### src/rtl/melody_pkg.sv
// melody_pkg: shared definitions for the melody player.
//   - state_e       : playback FSM state encoding
//   - PITCH_REST    : pitch code of an explicit rest
//   - DUR_END       : duration code marking the end of a tune
//   - DEFAULT_SONG  : C-major scale up and down, one beat per note, then end marker
//   - pitch_to_key  : pitch code -> one-hot KEY bus (MSB = low C)
package melody_pkg;

   typedef enum logic [2:0] {
      ST_IDLE   = 3'd0,
      ST_LOAD   = 3'd1,
      ST_PLAY   = 3'd2,
      ST_GAP    = 3'd3,
      ST_FINISH = 3'd4
   } state_e;

   localparam logic [3:0] PITCH_REST = 4'd0;
   localparam logic [3:0] DUR_END    = 4'd0;

   // Entry i lives in bits [8*i +: 8]; entry 0 (0x11 = C4, 1 beat) is the LSB byte.
   localparam logic [511:0] DEFAULT_SONG =
      {384'h0, 128'h00112131415161718171615141312111};

   // Pitches 1..8 select C4..C5; 0 and the unused codes 9..15 are silent.
   function automatic logic [7:0] pitch_to_key(input logic [3:0] pitch);
      logic [7:0] key;
      if (pitch != PITCH_REST && pitch <= 4'd8) begin
         key = 8'h80 >> (pitch - 4'd1);
      end else begin
         key = 8'h00;
      end
      return key;
   endfunction

endpackage

### src/rtl/melody_rom.sv
// melody_rom: fixed note table, combinational read.
//   idx_i   in  6  table index
//   entry_o out 8  {pitch[3:0], dur[3:0]}
module melody_rom
   import melody_pkg::*;
#(
   parameter logic [511:0] SONG_TABLE = DEFAULT_SONG
) (
   input  logic [5:0] idx_i,
   output logic [7:0] entry_o
);

   assign entry_o = SONG_TABLE[{idx_i, 3'b000} +: 8];

endmodule

### src/rtl/melody_player.sv
// melody_player: autonomous tune sequencer in front of the piezo tone generator.
//   clk_i       in  1  system clock
//   resetn_i    in  1  synchronous active-low reset
//   start_i     in  1  start playback from entry 0 (IDLE only)
//   stop_i      in  1  abort playback, priority over start_i
//   loop_i      in  1  at end of tune: restart instead of finishing
//   key_in_i    in  8  manual keypad, passed through while idle
//   key_o       out 8  one-hot note to the tone generator (registered)
//   busy_o      out 1  high whenever not idle
//   done_o      out 1  one-cycle pulse when a tune ends without looping
//   note_idx_o  out 6  current table index
module melody_player
   import melody_pkg::*;
#(
   parameter int unsigned  TICK_DIV   = 5_000_000,
   parameter int unsigned  GAP_CYC    = 500_000,
   parameter int unsigned  SONG_LEN   = 32,
   parameter logic [511:0] SONG_TABLE = DEFAULT_SONG
) (
   input  logic       clk_i,
   input  logic       resetn_i,
   input  logic       start_i,
   input  logic       stop_i,
   input  logic       loop_i,
   input  logic [7:0] key_in_i,
   output logic [7:0] key_o,
   output logic       busy_o,
   output logic       done_o,
   output logic [5:0] note_idx_o
);

   localparam logic [27:0] TICK_W   = 28'(TICK_DIV);
   localparam logic [23:0] GAP_W    = 24'(GAP_CYC);
   localparam logic [5:0]  LAST_IDX = 6'(SONG_LEN - 1);

   state_e      state_q, state_d;
   logic [5:0]  idx_q, idx_d;
   logic [27:0] cnt_q, cnt_d;
   logic [23:0] gap_q, gap_d;
   logic [7:0]  key_q, key_d;
   logic        busy_q, busy_d;
   logic        done_q, done_d;
   logic [7:0]  entry_s;
   logic        note_over_s;

   melody_rom #(.SONG_TABLE(SONG_TABLE)) u_rom (
      .idx_i   (idx_q),
      .entry_o (entry_s)
   );

   // Next-state, counters and next output values.
   always_comb begin
      state_d     = state_q;
      idx_d       = idx_q;
      cnt_d       = cnt_q;
      gap_d       = gap_q;
      note_over_s = 1'b0;

      case (state_q)
         ST_IDLE: begin
            if (start_i && !stop_i) begin
               state_d = ST_LOAD;
               idx_d   = 6'd0;
            end else begin
               state_d = ST_IDLE;
            end
         end
         ST_LOAD: begin
            if (entry_s[3:0] == DUR_END) begin
               state_d = ST_FINISH;
            end else begin
               state_d = ST_PLAY;
               cnt_d   = 28'(entry_s[3:0]) * TICK_W - 28'd1;
            end
         end
         ST_PLAY: begin
            if (cnt_q != 28'd0) begin
               cnt_d = cnt_q - 28'd1;
            end else if (GAP_W != 24'd0) begin
               state_d = ST_GAP;
               gap_d   = GAP_W - 24'd1;
            end else begin
               note_over_s = 1'b1;
            end
         end
         ST_GAP: begin
            if (gap_q != 24'd0) begin
               gap_d = gap_q - 24'd1;
            end else begin
               note_over_s = 1'b1;
            end
         end
         ST_FINISH: begin
            // done_q was raised on entry only when LOOP was low, so it doubles
            // as the remembered loop decision.
            idx_d = 6'd0;
            if (done_q) begin
               state_d = ST_IDLE;
            end else begin
               state_d = ST_LOAD;
            end
         end
         default: begin
            state_d = ST_IDLE;
            idx_d   = 6'd0;
         end
      endcase

      if (note_over_s) begin
         if (idx_q == LAST_IDX) begin
            state_d = ST_FINISH;
         end else begin
            state_d = ST_LOAD;
            idx_d   = idx_q + 6'd1;
         end
      end else begin
         idx_d = idx_d;
      end

      if (stop_i && state_q != ST_IDLE) begin
         state_d = ST_IDLE;
         idx_d   = 6'd0;
         cnt_d   = 28'd0;
         gap_d   = 24'd0;
      end else begin
         cnt_d = cnt_d;
      end

      // KEY follows the state being entered so the register lines up with it;
      // the first idle cycle after playback is silent, not keypad.
      case (state_d)
         ST_IDLE:  key_d = (state_q == ST_IDLE) ? key_in_i : 8'h00;
         ST_PLAY:  key_d = pitch_to_key(entry_s[7:4]);
         default:  key_d = 8'h00;
      endcase

      busy_d = (state_d != ST_IDLE);
      done_d = (state_d == ST_FINISH) && !loop_i;
   end

   // State, counter and output registers with synchronous reset.
   always_ff @(posedge clk_i) begin
      if (!resetn_i) begin
         state_q <= ST_IDLE;
         idx_q   <= 6'd0;
         cnt_q   <= 28'd0;
         gap_q   <= 24'd0;
         key_q   <= 8'h00;
         busy_q  <= 1'b0;
         done_q  <= 1'b0;
      end else begin
         state_q <= state_d;
         idx_q   <= idx_d;
         cnt_q   <= cnt_d;
         gap_q   <= gap_d;
         key_q   <= key_d;
         busy_q  <= busy_d;
         done_q  <= done_d;
      end
   end

   assign key_o      = key_q;
   assign busy_o     = busy_q;
   assign done_o     = done_q;
   assign note_idx_o = idx_q;

endmodule

### config.mk
export PLATFORM = ihp-sg13g2
export DESIGN_NAME = melody_player
export DESIGN_NICKNAME = d
export VERILOG_FILES = /design/src/rtl/melody_pkg.sv /design/src/rtl/melody_rom.sv /design/src/rtl/melody_player.sv
export SDC_FILE = /design/constraint.sdc
export NUM_CORES = 1
export LEC_CHECK = 0
export BUFFER_PORTS_ARGS = -buffer_cell sg13g2_buf_4
export CORE_AREA = 22 22 161 164
export DETAILED_ROUTE_END_ITERATION = 7
export DIE_AREA = 0 0 183 186
export PLACE_DENSITY = 0.7
export RECOVER_POWER = 25
export SYNTH_ARGS = -nofsm -noshare
export SYNTH_HDL_FRONTEND = slang
export SYNTH_SLANG_ARGS = --single-unit
export TNS_END_PERCENT = 30
### constraint.sdc
create_clock -name clk_i -period 1.4 [get_ports clk_i]
set_input_delay 0.21 -clock clk_i [delete_from_list [all_inputs] [get_ports clk_i]]
set_output_delay 0.21 -clock clk_i [all_outputs]
set_load 0.02 [all_outputs]
==> summary.txt, run 1 <==
Route
  • Post-DR wirelength/cell: 21.02 um
  • Final WL: 15320 um
  • Via count: 4241
  • # DRC: 0
  • Vias per inst: 5.818
  • Drt initial violations: slightly below 300
  • Post-DRT Antenna Nets: 0
  • Pre-Repair DR Iteration Count: 4

Critical path
  • CP endpoint kind: flop
  • CP Max Fanout: 7
  • Critical setup path kind: flop to flop
  • Crit path top cell by count: a21oi_2
  • Critical-path top delay cell: a221oi_1
  • Critical R2R Capture: entry_s[6]$_SDFF_PP0_
  • Crit path DAT: between 1.5 and 2 ns
  • Critical Path Start Type: flop
  • Critical path cell sequence: or4_1, nor4_2, buf_2, a21oi_2, a221oi_1, a21o_1, a21oi_2
  • Slowest stage delay, CP: 0.28 ns
  • Critical path startpoint: gap_q[15]$_SDFFE_PP0P_
  • Capture point of the worst path: entry_s[6]$_SDFF_PP0_
  • Worst Path Required: 1.58 ns
  • Worst Reg-to-Reg Cells: 7
  • Reg-to-reg startpoint: gap_q[15]$_SDFFE_PP0P_
  • R2R setup slack: -0.07 ns

Clocking
  • Clock Sinks: 76
  • Clock latency on the worst-skew pair: roughly 0.3 ns
  • CTS root buffer: buf_8
  • Htree depth: 4
  • Clock transition at path regs: 0.03 ns
  • CTS Hold Bufs: 0
  • Cts bufs inserted: 17
  • TritonCTS clock tree: built
  • Clock Tree Buf Depth: 2

Place
  • I/O Buffers: 28
  • Routability cong.: 0.5305
  • Post-DP HPWL: 11470 um
  • Placed cell areas: 9488 um^2

Global route
  • Initial antenna violation count: 0
  • Vias in the first global route: 4012
  • Total gr overflow: 0
  • Largest net degree at the start of global routing: 17
  • Total track usage: 6.174%
  • First-pass GRT wire length: 24150 um

Power and ir drop
  • Logic gate share of total power: 10.2%
  • Psw: 0.001092 W
  • VDD IR max: 5.187 mV
  • Leakage: 619.7 nW
  • Sw Share: 17.89%
  • Power density over the cells: around 580 nW/um^2
  • Design internal power: 0.005014 W
  • Clk pwr share: 39.8%
  • Reg power frac: 50.0%

STA
  • PnR worst setup slack: -0.06561 ns
  • Fin. Hold Viols: 0
  • Crit share post-route: 104.7%
  • Highest Clock Rate: 682.3 MHz
  • RSZ-0062 raised after global routing: yes
  • Post-layout minimum cycle time: between 1 and 1.5 ns
  • Layout Skew: 0.005401 ns
  • Worst Tran Pin Value: 0.3101 ns
  • Pins over their fanout limit: 1
  • Setup tns final: -0.4230 ns
  • Slew Limit Headroom: 87.63%
  • Pins Over Slew Limit: 0
  • Final setup fails: 17

Synth
  • Synthesized area: 7891 um^2
  • Synthesis Warnings: 1
  • Cell count after synthesis: 494
  • Mean area per synthesized cell: 15.97 um^2
  • Predominant post-synthesis flop cell: dfrbpq_1
  • Register area share after synthesis: 47.18%
  • Synth Register Bits: 76
  • Netlist cell types: 34

Floorplan
  • IO Pins: 29
  • Row cnt: 37
  • DIE HEIGHT: 186 um
  • Initial Util: 40.67%
  • Tap cells: 0
  • Die Wd: 183 um
  • Core footprint: 19400 um^2
  • Die area: 34040 um^2

Layout
  • Layout area overhead: 33.80%
  • Antenna diodes: 0
  • Fillcell total: 1059
  • Share of layout cells above drive strength 1: between 10% and 20%
  • Layout net count: 740
  • Post-route cell area: 10560 um^2

Run
  • Max-Cap Viols: 0

Outcome
  • Failing checks: max-fanout violations, negative setup slack
  • Status: complete, but fails checks

Worst hold path
  • Worst min path class: input port to flop
-- registers in the layout (all words and copies together), names as in the netlist --
| name | count |
|---|---|
| state_q | 3 |
| gap_q | 24 |
| entry_s | 5 |
| note_idx_o | 6 |
| busy_o | 1 |
| done_o | 1 |
| cnt_q | 28 |
| key_o | 8 |
-- how the worst min path moves through the flow --
stage	startpoint	to	slack (ns)	depth (start not counted)
global route	loop_i	done_o$_SDFF_PN0_	0.01	2
CTS	loop_i	done_o$_SDFF_PN0_	0.02	2
global placement	cnt_q[27]$_SDFFE_PP0P_	cnt_q[27]$_SDFFE_PP0P_	0.29	2
finish	loop_i	done_o$_SDFF_PN0_	0.04	2
floorplan	cnt_q[27]$_SDFFE_PP0P_	cnt_q[27]$_SDFFE_PP0P_	0.26	2
detailed placement	cnt_q[27]$_SDFFE_PP0P_	cnt_q[27]$_SDFFE_PP0P_	0.29	2
-- power by group through the flow --
stage	clock [W]	sequential (W)	combinational, W
CTS	0.00248	0.00305	0.000604
global placement	0	0.00307	0.000580
global route	0.00256	0.00306	0.000687
floorplan	0	0.00309	0.000359
finish	0.00243	0.00305	0.000626
detailed placement	0	0.00308	0.000589
-- metal layers --
metal | up-vias | track usage, % | routed length [um]
Metal1 | 2204 | - | -
Metal2 | 1888 | 16.52 | 8328
Metal3 | 147 | 9.086 | 6201
Metal4 | 2 | 0.02710 | 772
Metal5 | - | 0 | 20
-- synth_stat cells (all sizes together) (11+ instances only) --
master  number  area share [%]
dfrbpq      76              47
nor2        43             4.0
nand4       12             1.7
buf         39             4.9
a221oi      11             2.0
a21oi       57             6.8
nor3        23             2.8
xnor2       12             2.2
or2         12             1.4
inv         20             1.4
nor4        15             3.0
nand3       25             2.9
o21ai       31             3.6
nand2       32             2.9
-- worst max-delay path, delay by kind of cell (launching register included) --
| family | cells | cell delay, ns |
|---|---|---|
| AOI/OAI and AO/OA | 4 | 0.59 |
| DFF | 1 | 0.17 |
| and+or+nand+nor | 2 | 0.42 |
| buffers and inverters | 1 | 0.16 |
-- cell usage in the layout, fill, tap and decap left out, types with 5 or more instances in the layout --
cell type,instances
buf_1,125
tiehi,76
dfrbpq_1,69
a21oi_1,47
nor2_1,37
buf_4,33
nand2_1,31
o21ai_1,31
nand3_1,25
inv_1,24
nor3_1,18
buf_2,17
buf_16,16
or2_1,12
nand4_1,12
xnor2_1,12
a221oi_1,11
a21oi_2,10
or4_1,10
nand3b_1,10
nor2b_1,10
nor4_2,9
a21o_1,9
nand2b_1,8
xor2_1,8
and2_1,7
dfrbpq_2,7
nor2_2,6
nor4_1,6
nor3_2,5
-- area by class of cell --
class / instances / area, um^2 / share of cell area, %
multi-input combinational: 358 / 3779 / 35.80
sequential: 76 / 3736 / 35.38
timing repair buffer: 178 / 1611 / 15.26
clock buffer: 17 / 749.3 / 7.097
tie: 76 / 551.6 / 5.224
inverter: 20 / 108.9 / 1.031
clock inverter: 4 / 21.77 / 0.2062
-- logic make-up (layout without fill, tap and decap cells) --
logic type | count (synthesis) | in the layout | share of synthesized area (%)
XOR/XNOR | 20 | 20 | 3.679
flip-flops | 76 | 76 | 47.18
AO/OA/AOI/OAI | 111 | 111 | 14.21
buffers and inverters | 59 | 219 | 6.300
AND/OR/NAND/NOR | 223 | 223 | 27.62
multiplexers | 4 | 4 | 0.9198
other | 1 | 76 | 0.09198
-- stage by stage --
step / worst slack, ns / instances / util, % / total power (W) / hold WS, ns
after floorplan: 0.01891 / 569 / - / 0.003446 / 0.2591
after global placement: -0.02618 / 684 / 48.90 / 0.003653 / 0.2862
after detailed placement: -0.1034 / 684 / 48.90 / 0.003665 / 0.2875
after CTS: -0.05113 / 709 / 53.28 / 0.006132 / 0.01796
after global routing: -0.1647 / 729 / 54.42 / 0.006308 / 0.01072
final: -0.06561 / 729 / 54.42 / 0.006107 / 0.04496
-- repair_timing --
item	in CTS	in global routing
setup buffers	4	20
pin swaps	14	27
hold endpoints to repair	0	0
gates resized for setup	11	32
setup endpoints to repair	42	71
No activity file was read; power rests on OpenSTA's default activity.
==> run 2, diff against run 1 <==
--- a/config.mk
+++ b/config.mk
@@ -9,7 +9,7 @@
 export CORE_AREA = 22 22 161 164
 export DETAILED_ROUTE_END_ITERATION = 7
 export DIE_AREA = 0 0 183 186
-export PLACE_DENSITY = 0.7
+export PLACE_DENSITY_LB_ADDON = 0.05
 export RECOVER_POWER = 25
 export SYNTH_ARGS = -nofsm -noshare
 export SYNTH_HDL_FRONTEND = slang
==> run 2 against run 1 <==
Effect of this change:
- the flow still finishes with violations (max-fanout violations, negative setup slack)
- count of clock-buffer cells in the layout unchanged
- maximum frequency is 0.31% lower
- highest routed layer unchanged
- via count decreased by 4.7%
- sequential share of layout area shrank 0.19 points
- combinational power down 3%
- non-clock buffer count is 1 lower
- power increased by 0.30%
- final cell count shrank 0.14%
==> summary.txt, run 2 (same netlist as run 1, synthesis figures left out) <==
Outcome
  • Status: complete, but fails checks
  • Failing checks: max-fanout violations, negative setup slack

Floorplan
  • IO Pins: 29
  • Die area: 34040 um^2
  • DIE HEIGHT: 186 um
  • Row cnt: 37
  • Core footprint: about 19000 um^2
  • Tap cells: 0
  • Die Wd: between 150 and 200 um
  • Initial Util: 40.67%

Route
  • DRT Metal2 WL: 8995 um
  • Metal4 routed WL: 273 um
  • Metal3 routed WL: 6459 um
  • Pre-Repair DR Iteration Count: 5
  • Post-DR wirelength/cell: 21.61 um
  • Vias per inst: 5.554
  • Final WL: 15730 um
  • Post-DRT Antenna Nets: 0
  • Via count: 4043
  • Drt initial violations: around 210
  • # DRC: 0

Layout
  • Fillcell total: 1122
  • Layout net count: 739
  • Commonest non-fill, non-tap cell in the layout: buf_1
  • Max reg flops: 28
  • Layout area overhead: 34.12%
  • Seq. cell area: roughly 3700 um^2
  • Share of layout cells above drive strength 1: 15.93%
  • Largest reg by FF count: cnt_q
  • Most frequent cells in the layout: buf_1 (121), tiehi (76), dfrbpq_1 (75)
  • Fin util: 54.55%
  • Antenna diodes: 0
  • Multi-input logic area: 3788 um^2

Critical path
  • Worst Path Required: around 1.6 ns
  • Critical path cell sequence: or4_1, nor4_2, nand4_1, buf_4, buf_1, buf_8, a221oi_1, xnor2_1, nor2_1
  • Critical R2R Capture: gap_q[14]$_SDFFE_PP0P_
  • Critical path startpoint: cnt_q[0]$_SDFFE_PP0P_
  • Capture point of the worst path: gap_q[14]$_SDFFE_PP0P_
  • R2R setup slack: -0.07 ns
  • Slowest stage delay, CP: 0.24 ns
  • Worst Reg-to-Reg Cells: 9
  • Critical Path Start Type: flop
  • CP endpoint kind: flop
  • CP Max Fanout: 8
  • Critical setup path kind: flop to flop
  • Crit path max-delay family: simple AND/OR/NAND/NOR gates
  • Critical-path top delay cell: or4_1
  • Sum of buffers and inverters on the critical path: 3
  • Crit path DAT: 1.65 ns
  • Critical path depth: 9
  • Reg-to-reg startpoint: cnt_q[0]$_SDFFE_PP0P_

STA
  • Layout Skew: around 0.0043 ns
  • PnR worst setup slack: -0.07021 ns
  • Post-layout minimum cycle time: 1.470 ns
  • Final setup fails: 20
  • RSZ-0062 raised after global routing: yes
  • Slew Limit Headroom: 89.75%
  • Highest Clock Rate: roughly 680 MHz
  • Worst Tran Pin Value: 0.2570 ns
  • Pins over their fanout limit: 1
  • Fin. Hold Viols: 0
  • Setup tns final: -0.6787 ns
  • Pins Over Slew Limit: 0
  • Crit share post-route: 105.0%

Clocking
  • CTS root buffer: buf_8
  • Cts bufs inserted: 17
  • Clock Sinks: between 70 and 80
  • Clock transition at path regs: about 0.030 ns
  • Htree depth: 4
  • Clock Tree Buf Depth: 2
  • Clock latency on the worst-skew pair: 0.29 ns
  • TritonCTS clock tree: built

Global route
  • Initial antenna violation count: 0
  • First-pass GRT wire length: ~25000 um
  • Total gr overflow: 0
  • Vias in the first global route: 4075
  • Largest net degree at the start of global routing: 17
  • Total track usage: approximately 6.5%

Power and ir drop
  • Psw: 0.001119 W
  • Power density over the cells: 578.8 nW/um^2
  • Design internal power: 0.005005 W
  • Total power: between 0.006 and 0.007 W
  • Clk pwr share: 40.3%
  • Sw Share: 18.27%
  • Reg power frac: 49.8%
  • Leakage: about 610 nW
  • VDD IR max: about 15 mV
  • Logic gate share of total power: roughly a tenth

Place
  • Routability cong.: just under 0.5
  • Post-DP HPWL: 12220 um
  • I/O Buffers: 28

Worst hold path
  • Worst min path class: input port to flop

Run
  • Max-Cap Viols: 0
[run 2: cell types whose count changed in the layout (fill, tap and decap cells not counted), moves of 4 or more]
cell / change
nand2_2: +4
buf_1: -4
dfrbpq_1: +6
nand2_1: -4
dfrbpq_2: -6
[run 2: per-stage QoR]
stage | setup WS (ns) | cell area (um^2) | hold slack [ns] | std cells
after CTS | -0.07115 | 10440 | 0.02614 | 723
after global placement | -0.1245 | 9477 | 0.2687 | 685
final | -0.07021 | 10580 | 0.04375 | 728
after global routing | -0.1852 | 10580 | 0.02282 | 728
after detailed placement | -0.1637 | 9484 | 0.2717 | 686
after floorplan | 0.01891 | 8435 | 0.2591 | 569
[run 2: layout make-up]
class                           instances  area share [%]
Clock buffer                           17           7.080
Clock inverter                          4          0.2057
Inverter                               20           1.029
Multi-Input combinational cell        358           35.80
Sequential cell                        76           35.20
Tie cell                               76           5.212
Timing Repair Buffer                  177           15.48
[run 2: how the worst min path moves through the flow]
stage	cells after the start	slack, ns	from	to
5_1_grt	2	0.02	loop_i	done_o$_SDFF_PN0_
6_report	2	0.04	loop_i	done_o$_SDFF_PN0_
2_1_floorplan	2	0.26	cnt_q[27]$_SDFFE_PP0P_	cnt_q[27]$_SDFFE_PP0P_
3_5_place_dp	2	0.27	cnt_q[27]$_SDFFE_PP0P_	cnt_q[27]$_SDFFE_PP0P_
4_1_cts	2	0.03	loop_i	done_o$_SDFF_PN0_
3_3_place_gp	2	0.27	cnt_q[27]$_SDFFE_PP0P_	cnt_q[27]$_SDFFE_PP0P_
[run 2: routing by layer]
layer   up-vias  global-route usage, %  part of all wire [%]
Metal2     1793                  17.33                    57
Metal4        2                      0                   1.7
Metal1     2192                      -                     -
Metal5        -                      0                 0.013
Metal3       56                  9.554                    41
[run 2: timing repair]
action | 4_1_cts | 5_1_grt
pin swaps | 24 | 18
hold buffers | 0 | 0
gates resized for setup | 16 | 29
setup endpoints to repair | 35 | 72
setup buffers | 16 | 9
[run 2: power by group through the flow]
| stage | clock [W] | sequential (W) | combinational [W] |
|---|---|---|---|
| 6_report | 0.00247 | 0.00305 | 0.000609 |
| 5_1_grt | 0.00260 | 0.00305 | 0.000677 |
| 4_1_cts | 0.00251 | 0.00305 | 0.000601 |
| 3_5_place_dp | 0 | 0.00308 | 0.000591 |
| 3_3_place_gp | 0 | 0.00307 | 0.000586 |
| 2_1_floorplan | 0 | 0.00309 | 0.000359 |
==> run 3, diff against run 2 <==
--- a/config.mk
+++ b/config.mk
@@ -7,6 +7,7 @@
 export LEC_CHECK = 0
 export BUFFER_PORTS_ARGS = -buffer_cell sg13g2_buf_4
 export CORE_AREA = 22 22 161 164
+export CTS_BUF_LIST = sg13g2_buf_16
 export DETAILED_ROUTE_END_ITERATION = 7
 export DIE_AREA = 0 0 183 186
 export PLACE_DENSITY_LB_ADDON = 0.05
==> run 3 against run 2 <==
Effect of this change:
- the run still ends with max-fanout violations, negative setup slack unresolved
- critical path depth down 1
- first-iteration DRC count decreased by 15%
- die area stayed put
- cell area grew 0.67%
- via count grew 0.25%
- final cell count increased by 0.82%
- combinational power about the same
- setup slack worse by 0.0017 ns
- register-to-register slack hardly changed
- core utilization rose by 0.36 points
- sequential cell count unchanged
- critical endpoint is now entry_s[6]$_SDFF_PP0_
- largest power group unchanged
- highest routed layer is now Metal4
==> summary.txt, run 3 (same netlist as run 1, synthesis figures left out) <==
Outcome
  • Failing checks: max-fanout violations, negative setup slack
  • Status: complete, but fails checks

Global route
  • Initial antenna violation count: 0
  • Largest net degree at the start of global routing: 17
  • First-pass GRT wire length: 25280 um
  • Total gr overflow: 0
  • Vias in the first global route: 4071
  • Total track usage: 6.471%

Layout
  • Antenna diodes: 0
  • Post-route cell area: ~11000 um^2
  • Layout area overhead: 35.02%
  • Layout net count: 745
  • Share of layout cells above drive strength 1: 15.53%
  • Largest reg by FF count: cnt_q
  • Commonest non-fill, non-tap cell in the layout: buf_1
  • Most frequent cells in the layout: buf_1 (128), tiehi (76), dfrbpq_1 (74)
  • Fin util: 54.91%
  • Max reg flops: 28
  • Final non-filler cell total: 734

Critical path
  • CP Max Fanout: 8
  • Critical-path top delay cell: a221oi_1
  • CP endpoint kind: flop
  • Crit path DAT: 1.56 ns
  • Critical path cell sequence: or4_1, nor4_2, buf_4, a21oi_2, a221oi_1, buf_1, nand2b_1, a21oi_2
  • Crit path top cell by count: a21oi_2
  • R2R setup slack: -0.07 ns
  • Critical setup path kind: flop to flop
  • Capture point of the worst path: entry_s[6]$_SDFF_PP0_
  • Reg-to-reg startpoint: gap_q[15]$_SDFFE_PP0P_
  • Worst Path Required: 1.49 ns
  • Critical path depth: 8
  • Crit path max-delay family: simple AND/OR/NAND/NOR gates
  • Sum of buffers and inverters on the critical path: 2
  • Critical path startpoint: gap_q[15]$_SDFFE_PP0P_
  • Critical Path Start Type: flop
  • Critical R2R Capture: entry_s[6]$_SDFF_PP0_
  • Worst Reg-to-Reg Cells: 8
  • Slowest stage delay, CP: roughly 0.25 ns

Power and ir drop
  • Total power: approximately 0.0062 W
  • VDD IR max: ~15 mV
  • Power density over the cells: 578.9 nW/um^2
  • Leakage: 605.5 nW

Route
  • Post-DRT Antenna Nets: 0
  • Vias per inst: 5.522
  • Via count: 4053
  • Final WL: 15770 um
  • # DRC: 0
  • Post-DR wirelength/cell: 21.48 um
  • Pre-Repair DR Iteration Count: 4
  • Drt initial violations: approximately 180

Clocking
  • Clock Sinks: 76
  • Clock transition at path regs: 0.02 ns
  • TritonCTS clock tree: built
  • CTS root buffer: buf_16
  • Clock Tree Buf Depth: 2
  • Cts bufs inserted: 17
  • Htree depth: 4
  • Clock latency on the worst-skew pair: 0.21 ns

STA
  • RSZ-0062 raised after global routing: yes
  • Pins Over Slew Limit: 0
  • Post-layout minimum cycle time: 1.472 ns
  • Fin. Hold Viols: 0
  • PnR worst setup slack: -0.07190 ns
  • Layout Skew: 0.003737 ns
  • Final setup fails: 18
  • Worst Tran Pin Value: between 0.2 and 0.3 ns
  • Crit share post-route: 105.1%
  • Highest Clock Rate: around 680 MHz
  • Pins over their fanout limit: 1
  • Slew Limit Headroom: 89.83%

Floorplan
  • Row cnt: 37
  • IO Pins: 29
  • Initial Util: about two fifths
  • Die Wd: 183 um
  • Core footprint: around 19000 um^2
  • Die area: 34040 um^2
  • DIE HEIGHT: 186 um
  • Tap cells: 0

Place
  • Post-DP HPWL: 12220 um
  • Routability cong.: 0.4967
  • I/O Buffers: 28
  • Placed cell areas: around 9500 um^2
  • Placed Cells: 686

Run
  • Max-Cap Viols: 0

Worst hold path
  • Worst min path class: input port to flop
[run 3: changes by cell type in the layout (fill, tap and decap cells not counted), sizes merged]
cell	delta
buf	+6
[run 3: power by group]
part | switching [W] | internal [W]
combinational | 0.000346 | 0.000264
sequential | 0.0000259 | 0.00303
clock | 0.000745 | 0.00176
total | 0.00112 | 0.00505
[run 3: per-stage QoR]
stage / setup TNS, ns / hold slack (ns) / setup slack [ns]
CTS: -0.3799 / 0.1097 / -0.06820
floorplan: 0 / 0.2591 / 0.01891
global route: -5.172 / 0.1144 / -0.1750
detailed placement: -1.265 / 0.2717 / -0.1637
global placement: -0.8615 / 0.2687 / -0.1245
finish: -0.5161 / 0.1276 / -0.07190
[run 3: area by class of cell]
cell class	count	area [um^2]
Clock inverter	4	21.77
Clock buffer	17	771.1
Tie cell	76	551.6
Sequential cell	76	3727
Timing Repair Buffer	183	1689
Inverter	20	108.9
Multi-Input combinational cell	358	3785
Fill cell	1107	8747
[run 3: worst min-delay path by stage]
stage | cells past startpoint | to | slack (ns) | from
2_1_floorplan | 2 | cnt_q[27]$_SDFFE_PP0P_ | 0.26 | cnt_q[27]$_SDFFE_PP0P_
3_3_place_gp | 2 | cnt_q[27]$_SDFFE_PP0P_ | 0.27 | cnt_q[27]$_SDFFE_PP0P_
3_5_place_dp | 2 | cnt_q[27]$_SDFFE_PP0P_ | 0.27 | cnt_q[27]$_SDFFE_PP0P_
4_1_cts | 2 | done_o$_SDFF_PN0_ | 0.11 | loop_i
5_1_grt | 2 | done_o$_SDFF_PN0_ | 0.11 | loop_i
6_report | 2 | done_o$_SDFF_PN0_ | 0.13 | loop_i
[run 3: timing repair]
item,in CTS,in global routing
pin swaps,22,29
gates resized for setup,15,27
hold endpoints to repair,0,0
cloned,0,0
setup buffers,15,17
setup endpoints to repair,36,72
hold buffers,0,0
[run 3: per-layer routing]
layer,wire length [um],GRT usage [%],part of all wire [%]
Metal5,0,0,0
Metal4,278,0,1.8
Metal3,6346,9.422,40
Metal2,9141,17.48,58
